===== config.mk =====
export PLATFORM = ihp-sg13g2
export DESIGN_NAME = vga_timing
export DESIGN_NICKNAME = d
export VERILOG_FILES = /design/src/rtl/vga_pkg.sv /design/src/rtl/pix_tick_gen.sv /design/src/rtl/vga_timing.sv
export SDC_FILE = /design/constraint.sdc
export NUM_CORES = 1
export LEC_CHECK = 0
export BUFFER_PORTS_ARGS = -buffer_cell sg13g2_buf_2
export CORE_MARGIN = 17
export CORE_UTILIZATION = 57
export CTS_CLUSTER_DIAMETER = 100
export DETAILED_ROUTE_END_ITERATION = 16
export PLACE_DENSITY = 0.87
export SLEW_MARGIN = 20
export SYNTH_ARGS = -nofsm -noshare
export SYNTH_HDL_FRONTEND = slang
export SYNTH_SLANG_ARGS = --single-unit
export TNS_END_PERCENT = 5

===== constraint.sdc =====
create_clock -name clk -period 1.9 [get_ports clk]
set_input_delay 0.285 -clock clk [delete_from_list [all_inputs] [get_ports clk]]
set_output_delay 0.285 -clock clk [all_outputs]
set_load 0.02 [all_outputs]

===== src/rtl/vga_pkg.sv =====
// rtl/vga_pkg.sv - shared VGA timing defaults, sync windows and pixel colour type
package vga_pkg;

   // Counter width shared by the timing core and the graphics stage
   localparam int CNT_W = 10;
   localparam int CNT_MAX = (1 << CNT_W) - 1;

   // Default 640x480@60 geometry
   localparam int CLK_DIV_DEF  = 2;
   localparam int H_ACTIVE_DEF = 640;
   localparam int H_FP_DEF     = 16;
   localparam int H_SYNC_DEF   = 96;
   localparam int H_BP_DEF     = 48;
   localparam int V_ACTIVE_DEF = 480;
   localparam int V_FP_DEF     = 10;
   localparam int V_SYNC_DEF   = 2;
   localparam int V_BP_DEF     = 33;

   localparam int H_TOTAL = H_ACTIVE_DEF + H_FP_DEF + H_SYNC_DEF + H_BP_DEF;
   localparam int V_TOTAL = V_ACTIVE_DEF + V_FP_DEF + V_SYNC_DEF + V_BP_DEF;

   // Inclusive sync windows for the default geometry
   localparam int H_SYNC_START = H_ACTIVE_DEF + H_FP_DEF;
   localparam int H_SYNC_END   = H_ACTIVE_DEF + H_FP_DEF + H_SYNC_DEF - 1;
   localparam int V_SYNC_START = V_ACTIVE_DEF + V_FP_DEF;
   localparam int V_SYNC_END   = V_ACTIVE_DEF + V_FP_DEF + V_SYNC_DEF - 1;

   typedef struct packed {
      logic [2:0] r;
      logic [2:0] g;
      logic [1:0] b;
   } rgb332_t;

   // True when c lies in the inclusive window [lo, hi]
   function automatic logic in_window(input logic [CNT_W-1:0] c,
                                      input logic [CNT_W-1:0] lo,
                                      input logic [CNT_W-1:0] hi);
      return (c >= lo) && (c <= hi);
   endfunction

endpackage


===== src/rtl/pix_tick_gen.sv =====
// rtl/pix_tick_gen.sv - divides the system clock down to a one-clock pixel tick
module pix_tick_gen
   import vga_pkg::*;
#(
   parameter int CLK_DIV = CLK_DIV_DEF
) (
   input  logic clk,
   input  logic rst,
   output logic pix_en
);

   localparam int DW = $clog2(CLK_DIV);
   localparam logic [DW-1:0] LAST = DW'(CLK_DIV - 1);

   logic [DW-1:0] div_q;
   logic [DW-1:0] div_d;

   // Next divider value: count up and wrap after the last phase
   always_comb begin
      div_d = div_q + DW'(1);
      if (div_q == LAST) begin
         div_d = '0;
      end
   end

   // Divider register, cleared immediately on reset
   always_ff @(posedge clk or posedge rst) begin
      if (rst) begin
         div_q <= '0;
      end else begin
         div_q <= div_d;
      end
   end

   // Tick on the last phase; reset holds div_q at 0 so no tick during reset
   assign pix_en = (div_q == LAST);

endmodule


===== src/rtl/vga_timing.sv =====
// rtl/vga_timing.sv - VGA raster counters, sync decode and registered pixel output
module vga_timing
   import vga_pkg::*;
#(
   parameter int CLK_DIV  = CLK_DIV_DEF,
   parameter int H_ACTIVE = H_ACTIVE_DEF,
   parameter int H_FP     = H_FP_DEF,
   parameter int H_SYNC   = H_SYNC_DEF,
   parameter int H_BP     = H_BP_DEF,
   parameter int V_ACTIVE = V_ACTIVE_DEF,
   parameter int V_FP     = V_FP_DEF,
   parameter int V_SYNC   = V_SYNC_DEF,
   parameter int V_BP     = V_BP_DEF
) (
   input  logic             clk,
   input  logic             rst,
   output logic [CNT_W-1:0] hc,
   output logic [CNT_W-1:0] vc,
   output logic             pix_en,
   output logic             active,
   output logic             frame_start,
   input  logic [2:0]       red_in,
   input  logic [2:0]       green_in,
   input  logic [1:0]       blue_in,
   output logic             vga_hs,
   output logic             vga_vs,
   output logic [2:0]       vga_r,
   output logic [2:0]       vga_g,
   output logic [1:0]       vga_b
);

   localparam int H_TOT = H_ACTIVE + H_FP + H_SYNC + H_BP;
   localparam int V_TOT = V_ACTIVE + V_FP + V_SYNC + V_BP;

   // Geometry must fit the 10-bit counters and the divider range
   if (H_TOT > CNT_MAX || V_TOT > CNT_MAX) begin : g_bad_geometry
      $error("vga_timing: H or V total exceeds counter range");
   end
   if (CLK_DIV < 2 || CLK_DIV > 16) begin : g_bad_clk_div
      $error("vga_timing: CLK_DIV must be 2..16");
   end

   localparam logic [CNT_W-1:0] H_LAST  = CNT_W'(H_TOT - 1);
   localparam logic [CNT_W-1:0] V_LAST  = CNT_W'(V_TOT - 1);
   localparam logic [CNT_W-1:0] H_ACT_L = CNT_W'(H_ACTIVE);
   localparam logic [CNT_W-1:0] V_ACT_L = CNT_W'(V_ACTIVE);
   localparam logic [CNT_W-1:0] HS_LO   = CNT_W'(H_ACTIVE + H_FP);
   localparam logic [CNT_W-1:0] HS_HI   = CNT_W'(H_ACTIVE + H_FP + H_SYNC - 1);
   localparam logic [CNT_W-1:0] VS_LO   = CNT_W'(V_ACTIVE + V_FP);
   localparam logic [CNT_W-1:0] VS_HI   = CNT_W'(V_ACTIVE + V_FP + V_SYNC - 1);

   logic [CNT_W-1:0] hc_q, hc_d;
   logic [CNT_W-1:0] vc_q, vc_d;
   logic             hs_n, vs_n;
   logic             hs_q, vs_q;
   rgb332_t          rgb_in, rgb_q;

   pix_tick_gen #(
      .CLK_DIV(CLK_DIV)
   ) u_tick (
      .clk    (clk),
      .rst    (rst),
      .pix_en (pix_en)
   );

   // Raster advance: hc steps per pixel tick, vc steps when hc wraps
   always_comb begin
      hc_d = hc_q;
      vc_d = vc_q;
      if (pix_en) begin
         if (hc_q == H_LAST) begin
            hc_d = '0;
            if (vc_q == V_LAST) begin
               vc_d = '0;
            end else begin
               vc_d = vc_q + CNT_W'(1);
            end
         end else begin
            hc_d = hc_q + CNT_W'(1);
         end
      end
   end

   // Raster counter registers
   always_ff @(posedge clk or posedge rst) begin
      if (rst) begin
         hc_q <= '0;
         vc_q <= '0;
      end else begin
         hc_q <= hc_d;
         vc_q <= vc_d;
      end
   end

   assign hc          = hc_q;
   assign vc          = vc_q;
   assign active      = (hc_q < H_ACT_L) && (vc_q < V_ACT_L);
   assign frame_start = pix_en && (hc_q == '0) && (vc_q == '0);

   assign hs_n   = ~in_window(hc_q, HS_LO, HS_HI);
   assign vs_n   = ~in_window(vc_q, VS_LO, VS_HI);
   assign rgb_in = '{r: red_in, g: green_in, b: blue_in};

   // Output stage: sample syncs and blanked colour once per pixel tick
   always_ff @(posedge clk or posedge rst) begin
      if (rst) begin
         hs_q  <= 1'b1;
         vs_q  <= 1'b1;
         rgb_q <= '0;
      end else if (pix_en) begin
         hs_q  <= hs_n;
         vs_q  <= vs_n;
         rgb_q <= active ? rgb_in : '0;
      end
   end

   assign vga_hs = hs_q;
   assign vga_vs = vs_q;
   assign vga_r  = rgb_q.r;
   assign vga_g  = rgb_q.g;
   assign vga_b  = rgb_q.b;

endmodule


==> results of run 1 <==
[worst max-delay path, cell delays in order (launching register included)]
cell,delay (ns)
dfrbpq_1,0.25
nor4_1,0.33
nand4_1,0.20
nor3_1,0.15
buf_2,0.13
[path summary, 6_finish.rpt]
kind                       startpoint     endpoint  slack [ns]  cells past startpoint
min in group asynchronous         rst     vga_b[0]        0.40                      2
min                         red_in[1]     vga_r[1]        0.24                      3
max                             vc[0]  frame_start        0.32                      4
min reg2reg                  vga_r[1]     vga_r[1]        0.29                      2
max reg2reg                     hc[0]        vc[6]        0.38                      5
max in group asynchronous         rst        hc[1]        1.20                      3
[cell usage after synthesis (all sizes together), types with 2 or more instances]
| library cell | n | area share, % |
|---|---|---|
| and2 | 2 | 0.66 |
| dfrbpq | 31 | 55 |
| nor4 | 8 | 3.6 |
| buf | 5 | 2.2 |
| nand2 | 27 | 7.1 |
| xor2 | 5 | 2.6 |
| nor2 | 4 | 1.1 |
| xnor2 | 9 | 4.8 |
| nand3 | 6 | 2.0 |
| or4 | 2 | 1.1 |
| inv | 11 | 2.2 |
| and4 | 2 | 1.1 |
| mux2 | 2 | 1.3 |
| a21o | 2 | 0.93 |
| nor3 | 8 | 2.6 |
| nand4 | 9 | 3.6 |
| o21ai | 18 | 5.9 |
[flip-flops by register name (all words and copies together) (netlist names)]
signal,cells
u_tick.pix_en,1
vga_r,3
vc,10
vga_g,3
vga_vs,1
vga_hs,1
hc,10
vga_b,2
[cell families (layout without fill, tap and decap cells)]
| kind of cell | Yosys count | in the layout | synth area share (%) |
|---|---|---|---|
| xor gates and xnor gates | 14 | 14 | 7.40 |
| muxes | 2 | 2 | 1.32 |
| buffers and inverters | 16 | 73 | 4.36 |
| DFF | 31 | 31 | 55.3 |
| and+or+nand+nor | 71 | 71 | 24.0 |
| AOI/OAI and AO/OA | 22 | 22 | 7.60 |
[metal layers]
| metal | up-vias | share of wire [%] |
|---|---|---|
| Metal4 | 0 | 5.0 |
| Metal1 | 684 | - |
| Metal2 | 612 | 52 |
| Metal3 | 45 | 43 |
| Metal5 | - | 0 |
[through the flow]
| stage | hold WS, ns | util [%] |
|---|---|---|
| 2_1_floorplan | 0.268 | - |
| 4_1_cts | 0.236 | 72.6 |
| 6_report | 0.240 | 72.6 |
| 3_3_place_gp | 0.278 | 70.7 |
| 5_1_grt | 0.218 | 72.6 |
| 3_5_place_dp | 0.280 | 70.7 |
[power by group through the flow]
stage / sequential [mW] / clock, mW / combinational (mW)
2_1_floorplan: 0.892 / 0 / 0.0104
3_3_place_gp: 0.887 / 0 / 0.0319
3_5_place_dp: 0.887 / 0 / 0.0331
4_1_cts: 0.875 / 0.239 / 0.0333
5_1_grt: 0.874 / 0.268 / 0.0358
6_report: 0.875 / 0.235 / 0.0331
[cell type report]
type                    instances  area (µm²)  area share [%]
repair buffers                 52         454            14.1
flip-flops and latches         31        1520            47.1
inverters                      11        59.9            1.86
clock buffers                   9        81.6            2.53
clock inverters                 1        5.44           0.169
multi-input cells             109        1110            34.3
==> results.cfg, run 1 <==
[drt]
viasPerCell = 6.30
drt-initial-drc-count = 85
wl_metal2_mm = 2.83
dr_wl_metal3_mm = 2.36
wire_per_inst_um = 25.7
drc_errors = 0
drt_wl_total_mm = 5.47
final_antenna_net_count = 0
vias = 1341
dr_wl_metal4_um = 272
dr.pass1.iters = 4

[status]
status = finished, final reports clean

[finish]
mostFrequentLayoutCell = buf_2
stdcell_area_um2 = 3230
drive_gt1_share_pct = 24.4
mostFrequentLayoutCells = buf_2, dfrbpq_1, nand2_1
fillers = 208
fin_nets = 224
syn_to_final_growth_pct = 17.5
final_cells = 213
n_antenna_cell = 0

[timing]
clock.fmax_mhz = 632
rsz0062_at_grt = false
tns_ns = 0
finalCritPeriodShare_pct = 83.2
tightest_slew_ns = 0.354
drv_fanout = 0
setup_ws_ns = 0.319
fin_crit_ns = 1.58
setup_viol = 0
drv_slew = 0
maxSlewHeadroom_pct = 85.9
finalHoldViolCount = 0
fin_skew_ns = 0.00749

[placement]
pre_cts_slack_ns = 0.391
hpwl_mm = 4.27
port_buffers = 42
finalWeightedCongestion = 0.473
place_area_um2 = 3140
dp.cells = 203

[critical_path]
cp-start-kind = flip-flop
critical_path_required_ns = 1.62
critical_path_arrival_ns = 1.30
critPathKind = flip-flop to output pin
critPathCaptureType = output pin
critPathMaxFanout = 8

[clock_network]
htreeDepth = 3
clk_latency_ns = 0.23
cts_hold_buffers = 0
root_buffer = buf_2
clk_pin_slew_ns = 0.05
cts_buffer_depth = 2
numCtsBuffers = 9
post_cts.repair.setup_buffers = 0
tritoncts = done
cts_resized = 0
cts.sinks = 31

[job]
cap_violations = 0

[hold_path]
min-delay-path-class = input pin to flip-flop

[synthesis]
syn_area_um2 = 2750
yosysUniqueCellTypes = 25
avgSynthCellArea_um2 = 17.6
ys_warn_count = 1
synth_seq_cells = 31
synth_seq_area_share_pct = 55.3
netlist_instances = 156
synth_fp_nets = 166
yosys_most_used_dff = dfrbpq_1

[floorplan]
nWellTaps = 0
die_area_um2 = 10700
row_count = 17
start_util_pct = 61.8
core_um2 = 4440
die_x_um = 103
die_h_um = 103
pin_count = 43

[global_route]
antenna_found_initial = 0
use_metal4_pct = 0.181
top_usage_layer = Metal2
overflow = 0
globalRoutemetal2Util_pct = 20.6
grt_max_degree = 9
grt_pass1_vias = 1324
grt_usage_pct = 7.41
grt_pass1_wl_mm = 8.57
metal3_usage_pct = 10.3

[power_and_ir_drop]
power_switching_mw = 0.163
p_int_mw = 0.980
leakage_nw = 93.7
seqPwrFrac_pct = 76.6
p_total_mw = 1.14
comb_power_share_pct = 2.9
p_clk_share_pct = 20.5
switching_share_pct = 14.3
power.density_nw_per_um2 = 354
ir_drop_mv = 3.23
No activity file was read; power rests on OpenSTA's default activity.
==> run 2: changes to the inputs <==
Settings changed: CORE_UTILIZATION 57 to 48, PLACE_DENSITY 0.87 to 0.77.
Clock period 1.9 ns to 1.35 ns, I/O delays scaled along.
==> results.cfg, run 2 (synthesis gave the netlist of run 1 again) <==
[drt]
drt-initial-drc-count = 104
drc_errors = 0
dr_wl_metal3_mm = 2.43
final_antenna_net_count = 0
viasPerCell = 6.16
vias = 1374
drt_wl_total_mm = 5.57
dr_wl_metal4_um = 123
wl_metal2_mm = 3.00
wire_per_inst_um = 25.0
dr.pass1.iters = 4

[clock_network]
cts.sinks = 31
clk_pin_slew_ns = 0.04
htreeDepth = 3
clk_latency_ns = 0.22
numCtsBuffers = 9
tritoncts = done
cts_buffer_depth = 2
cts_hold_buffers = 0
root_buffer = buf_4

[critical_path]
critical_path_arrival_ns = 1.36
critPathKind = flip-flop to flip-flop
critPathCaptureType = flip-flop
critPathMaxFanout = 6
cp-start-kind = flip-flop
slowest_delay_ns = 0.30
cpMaxStageDelayCell = or4_1
critical_path_required_ns = 1.44
worstPathCellList = nand4_1 > or4_1 > nor4_1 > xor2_1

[status]
status = finished, final reports clean

[finish]
drive_gt1_share_pct = 27.8
stdcell_area_um2 = 3400
mostFrequentLayoutCells = buf_2, dfrbpq_1, nand2_1
fin_nets = 234
n_antenna_cell = 0
syn_to_final_growth_pct = 23.9
mostFrequentLayoutCell = buf_2

[timing]
finalCritPeriodShare_pct = 93.8
setup_ws_ns = 0.0840
clock.fmax_mhz = 790
maxSlewHeadroom_pct = 89.0
drv_fanout = 0
setup_viol = 0
tightest_slew_ns = 0.276
drv_slew = 0
tns_ns = 0
holdWs_ns = 0.160
fin_skew_ns = 0.00346
fin_crit_ns = 1.27
finalHoldViolCount = 0

[floorplan]
nWellTaps = 0
pin_count = 43
die_area_um2 = 12000
die_h_um = 110
die_x_um = 110
start_util_pct = 51.0
row_count = 19
core_um2 = 5380

[placement]
finalWeightedCongestion = 0.492
place_area_um2 = 3200
port_buffers = 42
hpwl_mm = 4.28
pre_cts_slack_ns = 0.0584

[global_route]
grt_usage_pct = 6.77
grt_pass1_vias = 1363
grt_pass1_wl_mm = 8.83
overflow = 0
antenna_found_initial = 0
grt_max_degree = 9

[hold_path]
min-delay-path-class = input pin to flip-flop

[power_and_ir_drop]
ir_drop_mv = 5.60
leakage_nw = 139
p_total_mw = 1.73
power.density_nw_per_um2 = 510

[job]
cap_violations = 0
run 2: cell types whose count changed in the layout (fill, tap and decap cells not counted):
cell      delta
buf_1        +7
nor3_1       -2
nor4_1       -2
inv_1        -1
buf_2        -7
dfrbpq_2     +2
nor3_2       +2
buf_4       +10
dfrbpq_1     -2
inv_2        +1
nor4_2       +2
run 2: path summary, 6_finish.rpt:
kind	from	end	slack, ns	cells past startpoint
setup / recovery	hc[2]	vc[7]	0.08	4
hold / removal	red_in[1]	vga_r[1]	0.16	3
setup reg to reg	hc[2]	vc[7]	0.08	4
hold reg to reg	vga_hs	vga_hs	0.29	2
max in group asynchronous	rst	vga_g[0]	0.72	3
min in group asynchronous	rst	vga_b[1]	0.32	2
run 2: cell type report:
cell class | count | area [µm²]
Multi-Input combinational cell | 109 | 1140
Sequential cell | 31 | 1520
Inverter | 11 | 61.7
Timing Repair Buffer | 62 | 537
Clock buffer | 9 | 131
Fill cell | 293 | 1980
Clock inverter | 1 | 5.44
run 2: routing by layer:
metal	GRT usage [%]	vias to the layer above	share of wire [%]
Metal3	10.6	26	44
Metal1	-	708	-
Metal2	17.4	638	54
Metal5	0	-	0.38
Metal4	0	2	2.2
run 2: stage by stage:
stage | utilization (%) | std cells
detailed placement | 59.4 | 211
global placement | 59.4 | 211
finish | 63.2 | 223
floorplan | - | 156
global route | 63.2 | 223
CTS | 62.4 | 221
run 2: critical path: cells and delay by family (launching register included):
| kind | cells | cell delay [ns] |
|---|---|---|
| xor gates and xnor gates | 1 | 0.14 |
| DFF | 1 | 0.24 |
| and+or+nand+nor | 3 | 0.76 |
run 2: where the power goes:
part | switching, mW | internal, mW
combinational | 0.0284 | 0.0181
sequential | 0.00399 | 1.23
clock | 0.204 | 0.245
total | 0.236 | 1.50
run 2: timing repair:
action | CTS | global route
setup buffers | 0 | 3
gates resized for setup | 3 | 6
pin swaps | 0 | 7
endpoints found under the setup margin | 1 | 7
cloned | 0 | 0
